--- config.mk ---
export PLATFORM = ihp-sg13g2
export DESIGN_NAME = puf_challenge_sequencer
export DESIGN_NICKNAME = d
export VERILOG_FILES = /design/src/rtl/puf_challenge_sequencer.sv
export SDC_FILE = /design/constraint.sdc
export NUM_CORES = 1
export LEC_CHECK = 0
export BUFFER_PORTS_ARGS = -buffer_cell sg13g2_buf_2
export CORE_AREA = 18 18 97 100
export CTS_CLUSTER_SIZE = 8
export DETAILED_ROUTE_END_ITERATION = 10
export DIE_AREA = 0 0 115 118
export PLACE_DENSITY = 0.78
export SKIP_CTS_REPAIR_TIMING = 1
export SLEW_MARGIN = 15
export SYNTH_ARGS = -nofsm -noshare
export SYNTH_HDL_FRONTEND = slang
export SYNTH_SLANG_ARGS = --single-unit
export TNS_END_PERCENT = 10
--- constraint.sdc ---
create_clock -name clk -period 2.33 [get_ports clk]
set_clock_uncertainty 0.2 [all_clocks]
set_input_delay 0.1165 -clock clk [delete_from_list [all_inputs] [get_ports clk]]
set_output_delay 0.1165 -clock clk [all_outputs]
set_load 0.02 [all_outputs]
--- src/rtl/puf_challenge_sequencer.sv ---
// puf_challenge_sequencer
// Initiator side of the arbiter-PUF link. Walks a Galois LFSR through a
// sequence of challenges, fires one launch pulse per challenge, samples the
// asynchronous arbiter response through a two-flop synchronizer and assembles
// RESP_BITS bits (first bit in the MSB) into a word returned via valid/ready.
module puf_challenge_sequencer #(
  parameter int                CHAL_W        = 8,
  parameter logic [CHAL_W-1:0] TAPS          = CHAL_W'(8'hB8),
  parameter int                RESP_BITS     = 8,
  parameter int                SETTLE_CYCLES = 4,
  parameter int                PULSE_CYCLES  = 3
) (
  input  logic                 clk,
  input  logic                 rst,
  input  logic                 start,
  input  logic [CHAL_W-1:0]    seed,
  output logic                 busy,
  output logic                 ipulse,
  output logic [CHAL_W-1:0]    ichallenge,
  input  logic                 oresponse,
  output logic [RESP_BITS-1:0] resp_word,
  output logic                 resp_valid,
  input  logic                 resp_ready
);

  // The phase counter serves both ARM and PULSE, so it must hold the larger
  // of the two lengths; the bit counter must reach RESP_BITS without wrapping.
  localparam int CNT_MAX = (SETTLE_CYCLES > PULSE_CYCLES) ? SETTLE_CYCLES : PULSE_CYCLES;
  localparam int CNT_W   = $clog2(CNT_MAX + 1);
  localparam int BIT_W   = $clog2(RESP_BITS + 1);

  typedef enum logic [1:0] {
    ST_IDLE,
    ST_ARM,
    ST_PULSE,
    ST_DONE
  } state_e;

  state_e                 state_q, state_d;
  logic [CNT_W-1:0]       cnt_q, cnt_d;
  logic [BIT_W-1:0]       bits_q, bits_d;
  logic [BIT_W-1:0]       bits_inc;
  logic [CHAL_W-1:0]      lfsr_q, lfsr_d;
  logic [CHAL_W-1:0]      lfsr_next;
  logic [RESP_BITS-1:0]   word_q, word_d;
  logic                   valid_q, valid_d;
  logic                   busy_q, busy_d;
  logic                   ipulse_q, ipulse_d;
  logic                   s1_q, s1_d;
  logic                   s2_q, s2_d;

  assign bits_inc  = bits_q + BIT_W'(1);
  assign lfsr_next = lfsr_q[0] ? ((lfsr_q >> 1) ^ TAPS) : (lfsr_q >> 1);

  // Next-state logic: sequencing of settle/pulse phases, bit capture and handshake.
  always_comb begin
    // NOTE: every target gets a default first so no path leaves it unassigned,
    // which would otherwise infer a latch.
    state_d  = state_q;
    cnt_d    = cnt_q;
    bits_d   = bits_q;
    lfsr_d   = lfsr_q;
    word_d   = word_q;
    valid_d  = valid_q;
    busy_d   = busy_q;
    ipulse_d = ipulse_q;
    s1_d     = oresponse;
    s2_d     = s1_q;

    case (state_q)
      ST_IDLE: begin
        if (start) begin
          // A zero seed would lock the LFSR at zero forever.
          lfsr_d   = (seed == '0) ? CHAL_W'(1) : seed;
          cnt_d    = '0;
          bits_d   = '0;
          word_d   = '0;
          busy_d   = 1'b1;
          ipulse_d = 1'b0;
          state_d  = ST_ARM;
        end
      end

      ST_ARM: begin
        // Challenge settles (and the previous pulse releases) with ipulse low.
        if (cnt_q == CNT_W'(SETTLE_CYCLES - 1)) begin
          cnt_d    = '0;
          ipulse_d = 1'b1;
          state_d  = ST_PULSE;
        end else begin
          cnt_d = cnt_q + CNT_W'(1);
        end
      end

      ST_PULSE: begin
        if (cnt_q == CNT_W'(PULSE_CYCLES - 1)) begin
          // Pulse length covers the synchronizer latency, so s2 is the
          // arbiter decision for this challenge.
          cnt_d     = '0;
          ipulse_d  = 1'b0;
          word_d    = word_q << 1;
          word_d[0] = s2_q;
          bits_d    = bits_inc;
          if (bits_inc == BIT_W'(RESP_BITS)) begin
            busy_d  = 1'b0;
            valid_d = 1'b1;
            state_d = ST_DONE;
          end else begin
            lfsr_d  = lfsr_next;
            state_d = ST_ARM;
          end
        end else begin
          cnt_d = cnt_q + CNT_W'(1);
        end
      end

      ST_DONE: begin
        // Word stays frozen; start is deliberately not looked at here.
        if (resp_ready) begin
          valid_d = 1'b0;
          state_d = ST_IDLE;
        end
      end

      default: state_d = ST_IDLE;
    endcase
  end

  // State register with synchronous reset; reset drops ipulse immediately.
  always_ff @(posedge clk) begin
    // NOTE: sequential state uses non-blocking assignments so every flop
    // samples the pre-edge values, independent of statement order.
    if (rst) begin
      state_q  <= ST_IDLE;
      cnt_q    <= '0;
      bits_q   <= '0;
      lfsr_q   <= CHAL_W'(1);
      word_q   <= '0;
      valid_q  <= 1'b0;
      busy_q   <= 1'b0;
      ipulse_q <= 1'b0;
      s1_q     <= 1'b0;
      s2_q     <= 1'b0;
    end else begin
      state_q  <= state_d;
      cnt_q    <= cnt_d;
      bits_q   <= bits_d;
      lfsr_q   <= lfsr_d;
      word_q   <= word_d;
      valid_q  <= valid_d;
      busy_q   <= busy_d;
      ipulse_q <= ipulse_d;
      s1_q     <= s1_d;
      s2_q     <= s2_d;
    end
  end

  assign busy       = busy_q;
  assign ipulse     = ipulse_q;
  assign ichallenge = lfsr_q;
  assign resp_word  = word_q;
  assign resp_valid = valid_q;

endmodule
== Yosys cells after proc, flatten, opt, wreduce, memory -nomap -nowiden ==
Cells that the tools add are included.

* Bitwise logic cells: 1
* Reduce and logical (&&, ||, !) cells: 12
* Shift-type cells: 0
* $lt $le $gt $ge: 0
* $add $sub $neg: 2
* Divide/modulo/power cells: 0
* Multiplexer cells: 34
* Eq/ne operators: 12
* Multipliers: 0

{| class="wikitable"
|+ Operators with widths
! kind !! count
|-
| 8-bit 2-to-1 mux || 7
|-
| 8-bit one-hot mux with 2 select lines || 2
|-
| 4-bit AND reduction || 5
|-
| 2-bit inequality test, second input constant || 6
|-
| 2-bit 2-to-1 mux || 5
|-
| 1-bit 2-to-1 mux || 9
|-
| 3-bit 2-to-1 mux || 3
|-
| 3-bit one-hot mux with 3 select lines || 1
|-
| 8-bit logical NOT || 1
|-
| 4-bit 2-to-1 mux || 2
|-
| 2-bit one-hot mux with 4 select lines || 1
|-
| 4-bit one-hot mux with 2 select lines || 1
|-
| 3-bit by 2-bit equality test with 1-bit output, second input constant || 2
|-
| 4-bit by 1-bit adder with 4-bit output, second input constant || 1
|-
| 2-bit equality test, second input constant || 2
|-
| 4-bit equality test, second input constant || 1
|-
| 3-bit inverter with 4-bit output || 1
|-
| 1-bit one-hot mux with 2 select lines || 2
|-
| 2-bit nonzero test || 2
|-
| 3-bit by 1-bit adder with 3-bit output, second input constant || 1
|-
| 1-bit one-hot mux with 3 select lines || 1
|-
| 3-bit AND reduction || 1
|-
| 3-bit nonzero test || 1
|-
| 2-bit by 1-bit equality test with 1-bit output, second input constant || 1
|-
| 2 further kinds || 2
|}

* Bits in latches: 0
* Memory bits (writable): 0
* Memories kept: 0
* Logic and storage cells: 71
* Output and inout port bits: 19
* Flip-flop bits (word level): 30
* Bits in read-only memories: 0
* Input bits: 13

== Depth between registers and ports, before layout ==
Gate-level depths: netlist of run 1.

* Depth after elaboration: 5
* Depth in mapped cells: 7
* Mapped depth without buffers: 5

== Worst setup path after synthesis of run 1 ==
No wires, ideal clock.

* Kind: register -> register
* Start point: register cnt_q[1]
* End point: register lfsr_q[0] (netlist: ichallenge[0])
* Library setup time: 0.119 ns
* Data required time: 2.011 ns
* Buffers on the path: 0
* Arrival time: 0.955 ns
* Stages on the path, launching flop included: 6
* Slack: 1.055 ns
* Path through: dfrbpq_1 -> nor2b_2 -> a22oi_1 -> nor3_2 -> mux2_1 -> or2_1

* Cells in the longest elaborated chain, start to end: 3

{| class="wikitable"
|+ Ends and longest elaborated chain
! item !! RTL line !! RTL
|-
| from (decl) || 40 || <nowiki>logic [CNT_W-1:0] cnt_q, cnt_d;</nowiki>
|-
| from (signal assigned) || 146 || <nowiki>cnt_q <= cnt_d;</nowiki>
|-
| 3-bit by 2-bit equality test with 1-bit output || 96 || <nowiki>if (cnt_q == CNT_W'(PULSE_CYCLES - 1)) begin</nowiki>
|-
| 2-bit inequality test (no source line) || - ||
|-
| 4-bit AND reduction (no source line) || - ||
|-
| to (signal assigned) || 148 || <nowiki>lfsr_q <= lfsr_d;</nowiki>
|-
| to (decl) || 43 || <nowiki>logic [CHAL_W-1:0] lfsr_q, lfsr_d;</nowiki>
|}

Every way passes these cells.
A chain may end at the register's enable or synchronous reset.

== Worst setup path in the final report of run 1 ==
* Start point: register state_q[1]
* End point: register lfsr_q[6] (netlist: ichallenge[6])

* Cells in the longest elaborated chain, start to end: 3
* Elaborated cells between the ends (all ways): 8

{| class="wikitable"
|+ Ends and longest elaborated chain
! item !! RTL line !! RTL
|-
| from (decl) || 39 || <nowiki>state_e state_q, state_d;</nowiki>
|-
| from (signal assigned) || 145 || <nowiki>state_q <= state_d;</nowiki>
|-
| 2-bit equality test or 2-bit logical NOT (tied branches) || 70 || <nowiki>case (state_q)</nowiki>
|-
| 2-bit inequality test (no source line) or 2-bit nonzero test (tied branches) || - ||
|-
| 4-bit AND reduction (no source line) || - ||
|}

Parallel ways exist; a longest one is shown, timed or not.

==> results.md, run 1 <==
* Wl on Metal2 at 2.76 mm
* Starting DRT DRC Count at 97
* Clock tree root buffer cell: buf_4
* # clock sinks at 30
* RSZ-0062 raised after global routing: false
* Crit. End Element: flop
* TritonCTS buffer count at 9
* Drt wl/cell at 19.6 um
* Final Hold Viols at 1
* Finished Cell Area at 0.00368 sq mm
* Yosys cell types at 32
* WP data arrival at 1530 ps
* Post-route ant nets at 0
* # DRC at 0
* Critical path's slowest cell: buf_1
* Period utilisation layout at 0.703
* Synthesized area at 0.00302 sq mm
* Mapped Cells at 187
* Slew Limit Headroom at 0.880
* Die area at 0.0136 sq mm
* Reg2Reg Setup Slack at 690 ps
* Sequential Power Share at 0.656
* Maxcap violations at 0
* Clk slew on worst S/H paths at 40 ps
* Syn_area_per_cell at 16.2 sq um
* Setup-failing EPs final at 0
* Yosys top cell area share at 0.487
* Worst EP required at 2220 ps
* Min-Delay Path Class: input pin to flop
* Total chip power at 1.11 mW
* Max Slew Vio Count at 0
* Via count at 1410
* Post-Place Cell Area at 0.00348 sq mm
* Initial Utilization at 0.483
* CP max FO at 8
* Worst skew pair latency at 210 ps
* Core ar. at 0.00625 sq mm
* Routed wl Metal4 at 159 um
* Die X at 115 um
* Gr usage total at 0.0571
* Net switching power figure at 195 uW
* Violated checks: negative hold slack
* Vias in the first global route at 1447
* Largest area contributor in the netlist: dfrbpq_1
* Pin count of the biggest net entering global routing at 9
* Clock share of power at 0.237
* DP HPWL at 4.04 mm
* Initial antenna violation count at 0
* Gr ovfl total at 0
* Area Growth Syn to Fin at 21.9%
* Seq cells post-synth at 30
* Top cells by area, synth: dfrbpq_1 49%, a21oi_1 6.0%, nand2_1 5.0%
* Worst setup path class: flop to flop
* Ant diodes at 0
* P_int at 912 uW
* Number of synthesis warnings at 1
* CTS H-tree depth at 3
* Pins over their fanout limit at 0
* VDD IR-drop max at 4.76 mV
* Proportion of layout cells with a drive suffix above 1 at 0.236
* CP endpoint: ichallenge[6]$_SDFFE_PP0P_
* Worst Setup SP: state_q[1]$_SDFFE_PP0P_
* # fillers at 348
* Gate power share at 0.107
* R2r startpoint: state_q[1]$_SDFFE_PP0P_
* Port Buffer Count at 31
* Num ports at 32
* Gp weighted congestion at 0.527
* Global-route wire length before repair at 8.52 mm
* Fmax at 0.610 GHz
* CP Launch Type: flop
* CTS tree: built
* Final nets at 276
* Pre-CTS setup slack at 707 ps
* Avg Vias per Cell at 5.36
* Worst path max stage delay at 240 ps
* Pwr Density at 300 mW/mm^2
* WL Metal3 at 2.24 mm
* Hold path cells at 5
* CP cell instances: buf_1 > nand2b_2 > nor3_2 > nor3_2 > buf_1 > nand2b_1 > a21oi_2
* Reg2Reg Depth at 7
* Num rows at 21
* Pre-antenna DRT Iters at 4
* TNS Setup at 0 ps
* WL final at 5.16 mm
* Hold slack at -23.3 ps
* Commonest register cell after synthesis: dfrbpq_1
* Num tapcells at 0
* Sw Ratio at 0.176
* Pleak at 176 nW
* Clock tree buffer depth at 2
* Register area share after synthesis at 0.487
* Outcome: complete, but fails checks
* Reg2reg end: ichallenge[6]$_SDFFE_PP0P_
* Tmin final at 1640 ps
* Setup ws final at 692 ps
* Slew @ Worst Pin at 301 ps
* Die Ht at 118 um
-- cell type report --
cell class	instances	area, sq um	share of cell area
flip-flops and latches	30	1470	0.399
clock buffers	9	131	0.0355
clock inverters	2	10.9	0.00296
repair buffers	48	441	0.120
multi-input cells	138	1370	0.371
inverters	6	45.4	0.0123
tie cells	30	218	0.0591
-- stage by stage --
stage / instances / utilization / hold WS, ps
after floorplan: 216 / - / 6.63
after global placement: 248 / 0.556 / 49.1
after detailed placement: 248 / 0.556 / 47.8
after CTS: 259 / 0.579 / -179
after global routing: 263 / 0.589 / 0.801
final: 263 / 0.589 / -23.3
-- state kept, by name, summed over array words and instances, names as in the netlist --
register / cells
ichallenge: 8
resp_word: 8
bits_q: 4
cnt_q: 3
state_q: 2
busy: 1
ipulse: 1
resp_valid: 1
s1_q: 1
s2_q: 1
-- kinds of logic after synthesis --
logic type	synth area share
compound gates	0.146
mux	0.0306
buf+inv	0.0583
other cells	0.00240
xor+xnor	0.0240
simple gates	0.252
flops	0.487
-- synthesized netlist by cell type, types with 2 or more instances --
| cell | number |
|---|---|
| nor3_2 | 2 |
| nand2_2 | 7 |
| dfrbpq_1 | 30 |
| nor3_1 | 3 |
| nand2b_1 | 9 |
| a21o_1 | 2 |
| nor4_1 | 2 |
| nand3_1 | 12 |
| buf_2 | 3 |
| a22oi_1 | 5 |
| and2_1 | 3 |
| o21ai_1 | 7 |
| xnor2_1 | 5 |
| inv_1 | 5 |
| buf_4 | 3 |
| a21oi_1 | 20 |
| nor2_1 | 15 |
| nor2b_1 | 7 |
| buf_1 | 5 |
| nand2_1 | 21 |
| mux2_1 | 4 |
| a21oi_2 | 7 |
-- placed cells by master, fill, tap and decap left out, drive strengths merged --
master       count
nor2            15
mux2             5
inv              8
dfrbpq          30
a21o             2
a221oi           1
dlygate4sd3      4
nor4             2
nand3           12
nor3             5
buf             53
nand2b          10
a21oi           27
and2             3
xnor2            5
or3              1
nor2b            8
tiehi           30
nand2           28
a22oi            5
o21ai            7
or2              2
-- routing by layer --
layer,global-route usage,share of wire
Metal5,0,0
Metal4,0.00102,0.031
Metal3,0.0910,0.43
Metal2,0.141,0.54
-- power groups by stage --
stage | Sequential (mW) | Combinational, mW | Clock (mW)
6_report | 0.726 | 0.119 | 0.262
5_1_grt | 0.727 | 0.133 | 0.297
4_1_cts | 0.726 | 0.114 | 0.273
3_5_place_dp | 0.733 | 0.113 | 0
3_3_place_gp | 0.733 | 0.112 | 0
2_1_floorplan | 0.736 | 0.0841 | 0
-- how the worst min path moves through the flow --
stage / from / endpoint / slack [ps]
finish: seed[4] / ichallenge[4]$_SDFFE_PP0P_ / -20
global route: seed[7] / ichallenge[7]$_SDFFE_PP0P_ / 0.8
CTS: rst / bits_q[0]$_SDFFE_PP0P_ / -180
detailed placement: s1_q$_SDFF_PP0_ / s2_q$_SDFF_PP0_ / 50
global placement: s1_q$_SDFF_PP0_ / s2_q$_SDFF_PP0_ / 50
floorplan: oresponse / s1_q$_SDFF_PP0_ / 7
-- critical path, delay by kind of cell (launching register included) --
kind,cells,cell delay (ps)
flops,1,210
compound gates,1,60
simple gates,4,630
buf+inv,2,410
Note: power is estimated with default switching activity, not from simulation.
==> run 2: changes to the inputs <==
PLACE_DENSITY = 0.81   (was 0.78)
clock period = 1.5 ns   (was 2.33 ns; I/O delays follow)
==> run 2 against run 1 <==
The run still ends with negative hold slack unresolved. Hold slack better by 6.7 ps. Sequential share of layout area is 1.4 points lower. Wire length is 4.4% higher. Setup slack worse by 600 ps. Critical path depth is 1 lower. Final area is 3.9% higher. Die area stayed put. First-iteration DRC count is 21% lower. Sequential power is 56% higher. Core utilization is 2.3 points higher. Largest cell class unchanged.
==> results.md, run 2 (synthesis gave the netlist of run 1 again) <==
* Outcome: complete, but fails checks
* Violated checks: negative hold slack
* Ant diodes at 0
* Clock tree root buffer cell: buf_4
* Worst skew pair latency at 220 ps
* Die area at 0.0136 sq mm
* Port Buffer Count at 31
* Metal4 Use GR at 0
* Crit. End Element: flop
* Commonest cells after routing, fill and taps aside: 35 x buf_2, 30 x tiehi, 29 x dfrbpq_1, 21 x nand2_1, 20 x a21oi_1
* Num rows at 21
* Slew @ Worst Pin at 262 ps
* Grt peak-use layer: Metal2
* Proportion of layout cells with a drive suffix above 1 at 0.254
* DP HPWL at 4.10 mm
* Area of the multi-input gates at 0.00137 sq mm
* CP max FO at 6
* FF+latch area at 0.00147 sq mm
* Via count at 1466
* Global-route wire length before repair at 8.22 mm
* Metal2 Usage GRT at 0.135
* Worst EP required at 1400 ps
* Worst setup path class: flop to flop
* Initial antenna violation count at 0
* Drt wl/cell at 19.8 um
* TNS Setup at 0 ps
* Vias in the first global route at 1415
* VDD IR-drop max at 3.86 mV
* Gr usage total at 0.0564
* Period utilisation layout at 0.938
* Clock tree buffer depth at 2
* WL final at 5.39 mm
* Setup-failing EPs final at 0
* Num tapcells at 0
* CP Launch Type: flop
* Most common cell after layout, fill and taps aside: buf_2
* Pin count of the biggest net entering global routing at 9
* # clock sinks at 30
* Pwr Density at 454 mW/mm^2
* Min-Delay Path Class: input pin to flop
* CTS tree: built
* Metal3 usage at 0.0937
* Avg Vias per Cell at 5.39
* Gr ovfl total at 0
* Max Slew Vio Count at 0
* Tmin final at 1410 ps
* Pleak at 171 nW
* Clk slew on worst S/H paths at 40 ps
* # DRC at 0
* RSZ-0062 raised after global routing: true
* Post-route ant nets at 0
* Final nets at 285
* Starting DRT DRC Count at 77
* TritonCTS buffer count at 9
* Slew Limit Headroom at 0.896
* Core ar. at 0.00625 sq mm
* Die Ht at 118 um
* Final Hold Viols at 2
* Gp weighted congestion at 0.512
* CTS H-tree depth at 3
* Area Growth Syn to Fin at 26.7%
* Pre-antenna DRT Iters at 4
* Fmax at 0.711 GHz
* # fillers at 339
* Num ports at 32
* WP data arrival at 1310 ps
* Hold slack at -16.6 ps
* Maxcap violations at 0
* Die X at 115 um
* Pins over their fanout limit at 0
* Initial Utilization at 0.483
run 2: changes by cell type in the layout (fill, tap and decap cells not counted), sizes merged:
cell         change
buf              +4
dlygate4sd3      +5
run 2: worst max-delay path: stages, from the launching register on:
cell and delay (ps):
dfrbpq_1 230, nor2b_2 160, a22oi_1 150, buf_1 120, or2_2 160, nor4_1 160
a21o_1 110
run 2: path summary, 6_finish.rpt:
kind	cells after the start	endpoint	startpoint	slack, ps
worst max-delay path	6	bits_q[3]$_SDFFE_PP0P_	cnt_q[1]$_SDFFE_PP0P_	90
worst max register to register	6	bits_q[3]$_SDFFE_PP0P_	cnt_q[1]$_SDFFE_PP0P_	90
worst min register to register	1	s2_q$_SDFF_PP0_	s1_q$_SDFF_PP0_	70
worst min-delay path	5	state_q[0]$_SDFFE_PP0P_	resp_ready	-20
run 2: per-layer routing:
metal | wire [um] | vias up
Metal4 | 189 | 0
Metal5 | 0 | -
Metal1 | - | 795
Metal3 | 2240 | 33
Metal2 | 2960 | 638
run 2: metrics by stage:
stage / worst slack (ps) / power [mW] / utilization / cell area [sq um] / instances
floorplan: 225 / 1.27 / - / 3230 / 216
global placement: 110 / 1.32 / 0.566 / 3530 / 252
detailed placement: 77.0 / 1.32 / 0.566 / 3530 / 252
CTS: 59.2 / 1.74 / 0.588 / 3680 / 263
global route: -4.89 / 1.81 / 0.612 / 3830 / 272
finish: 93.0 / 1.74 / 0.612 / 3830 / 272
run 2: layout make-up:
type / count / share of cell area
clock buffers: 9 / 0.0341
inverters: 6 / 0.0119
tie cells: 30 / 0.0569
multi-input cells: 138 / 0.358
repair buffers: 57 / 0.152
flip-flops and latches: 30 / 0.385
clock inverters: 2 / 0.00284
run 2: power breakdown:
part | internal, mW | switching, mW | total [mW]
clock | 0.223 | 0.185 | 0.408
sequential | 1.11 | 0.0169 | 1.13
combinational | 0.0950 | 0.106 | 0.201
==> run 3: changes to the inputs <==
PLACE_DENSITY = 0.78   (was 0.81)
clock period = 1.3 ns   (was 1.5 ns; I/O delays follow)
==> run 3 against run 2 <==
Sequential cell count is the same. The flow now finishes without violations. Critical path depth grew 1. Final cell count grew 4.4%. Die area is the same. Setup slack lost 44 ps. Largest power group unchanged. Critical endpoint is now resp_word[2]$_SDFFE_PP0P_. Wire length shrank 1.6%. Sequential share of layout area shrank 1.7 points. Register-to-register slack lost 40 ps. Fmax grew 12%. Sequential power grew 15%. Highest routed layer unchanged. Core utilization grew 2.9 points.
==> results.md, run 3 (synthesis gave the netlist of run 1 again) <==
* Crit. End Element: flop
* Clk slew on worst S/H paths at 40 ps
* Pre-antenna DRT Iters at 4
* CTS tree: built
* Num tapcells at 0
* Num rows at 21
* WL final at 5.31 mm
* Initial Utilization at 0.483
* Tmin final at 1250 ps
* Util after Layout at 0.641
* Final Hold Viols at 0
* Pin count of the biggest net entering global routing at 9
* VDD IR-drop max at 4.84 mV
* Avg Vias per Cell at 5.19
* Port Buffer Count at 31
* WP data arrival at 1130 ps
* Die area at 0.0136 sq mm
* Slew @ Worst Pin at 207 ps
* Outcome: complete, no violations
* # DRC at 0
* Via count at 1475
* Hold path cells at 5
* Ant diodes at 0
* Initial antenna violation count at 0
* Reg2Reg Setup Slack at 50 ps
* # clock sinks at 30
* Hold Startpoint: seed[0]
* RSZ-0062 raised after global routing: true
* Pins over their fanout limit at 0
* Post-route ant nets at 0
* Num ports at 32
* Slew Limit Headroom at 0.918
* Gate power share at 0.128
* R2r startpoint: state_q[1]$_SDFFE_PP0P_
* Global-route wire length before repair at 8.29 mm
* TritonCTS buffer count at 9
* Gp weighted congestion at 0.520
* Sw Ratio at 0.177
* Gr usage total at 0.0551
* Gr ovfl total at 0
* Min-Delay Path Class: input pin to flop
* Core ar. at 0.00625 sq mm
* Net switching power figure at 358 uW
* Pleak at 163 nW
* # fillers at 325
* CTS H-tree depth at 3
* Starting DRT DRC Count at 104
* Period utilisation layout at 0.963
* DP HPWL at 4.07 mm
* Setup-failing EPs final at 0
* Die X at 115 um
* Worst skew pair latency at 210 ps
* Die Ht at 118 um
* P_int at 1.67 mW
* Reg2reg end: resp_word[2]$_SDFFE_PP0P_
* Worst EP required at 1180 ps
* Area Growth Syn to Fin at 32.7%
* Sequential Power Share at 0.641
* Maxcap violations at 0
* Fmax at 0.799 GHz
* Proportion of layout cells with a drive suffix above 1 at 0.264
* Pwr Density at 506 mW/mm^2
* Max Slew Vio Count at 0
* CP Launch Type: flop
* Hold slack at 17.0 ps
* Final nets at 297
* Hold Path Sink: ichallenge[0]$_SDFFE_PP1P_
* CP max FO at 8
* Commonest cells after routing, fill and taps aside: 34 x buf_2, 30 x tiehi, 29 x dfrbpq_1, 21 x nand2_1, 20 x a21oi_1
* Clock tree root buffer cell: buf_4
* Worst setup path class: flop to flop
* Most common cell after layout, fill and taps aside: buf_2
* Drt wl/cell at 18.7 um
* Reg2Reg Depth at 7
* Clock share of power at 0.231
* Clock tree buffer depth at 2
* Vias in the first global route at 1389
==> run 3: cell count changes in the layout (fill, tap and decap cells not counted), sizes merged <==
cell and change:
buf +10, dlygate4sd3 +2
==> run 3: how the worst max path moves through the flow <==
| stage | startpoint | slack, ps | depth (start not counted) | end |
|---|---|---|---|---|
| after floorplan | cnt_q[1]$_SDFFE_PP0P_ | 30 | 5 | ichallenge[0]$_SDFFE_PP1P_ |
| final | state_q[1]$_SDFFE_PP0P_ | 50 | 7 | resp_word[2]$_SDFFE_PP0P_ |
| after CTS | state_q[1]$_SDFFE_PP0P_ | 5 | 7 | ichallenge[4]$_SDFFE_PP0P_ |
| after global routing | cnt_q[1]$_SDFFE_PP0P_ | -10 | 6 | ichallenge[3]$_SDFFE_PP0P_ |
| after detailed placement | state_q[1]$_SDFFE_PP0P_ | 20 | 7 | ichallenge[4]$_SDFFE_PP0P_ |
| after global placement | state_q[1]$_SDFFE_PP0P_ | 70 | 7 | resp_word[6]$_SDFFE_PP0P_ |
==> run 3: metal layers <==
metal / vias to the layer above / GRT usage / wire length [um] / part of all wire
Metal1: 827 / - / - / -
Metal2: 624 / 0.139 / 3020 / 0.57
Metal3: 24 / 0.0866 / 2200 / 0.42
Metal4: 0 / 0 / 86 / 0.016
Metal5: - / 0 / 0 / 0
==> run 3: cell type report <==
class	instances	area [sq um]	share of cell area
repair buffers	69	749	0.187
inverters	6	45.4	0.0113
flip-flops and latches	30	1470	0.367
clock inverters	2	10.9	0.00272
tie cells	30	218	0.0543
multi-input cells	138	1380	0.345
clock buffers	9	131	0.0326
==> run 3: power by group through the flow <==
stage	sequential, mW	clock, mW	combinational, mW
2_1_floorplan	1.32	0	0.151
3_3_place_gp	1.31	0	0.218
3_5_place_dp	1.31	0	0.221
4_1_cts	1.30	0.478	0.222
5_1_grt	1.30	0.521	0.284
6_report	1.30	0.469	0.259
==> run 3: critical path, stage by stage (launching register included) <==
cell and delay, ps:
dfrbpq_2 200, buf_8 80, inv_8 30, a22oi_1 180
or2_2 190, buf_8 100, nand2_1 60, a21oi_1 80
==> run 3: stage by stage <==
| stage | setup WS [ps] | total power [mW] | cells | cell area, sq um | TNS, ps |
|---|---|---|---|---|---|
| global route | -13.0 | 2.11 | 284 | 4010 | -19.1 |
| CTS | 5.33 | 2.00 | 269 | 3730 | 0 |
| floorplan | 25.5 | 1.47 | 216 | 3230 | 0 |
| finish | 48.6 | 2.03 | 284 | 4010 | 0 |
| detailed placement | 22.0 | 1.53 | 258 | 3590 | 0 |
| global placement | 70.2 | 1.53 | 258 | 3590 | 0 |
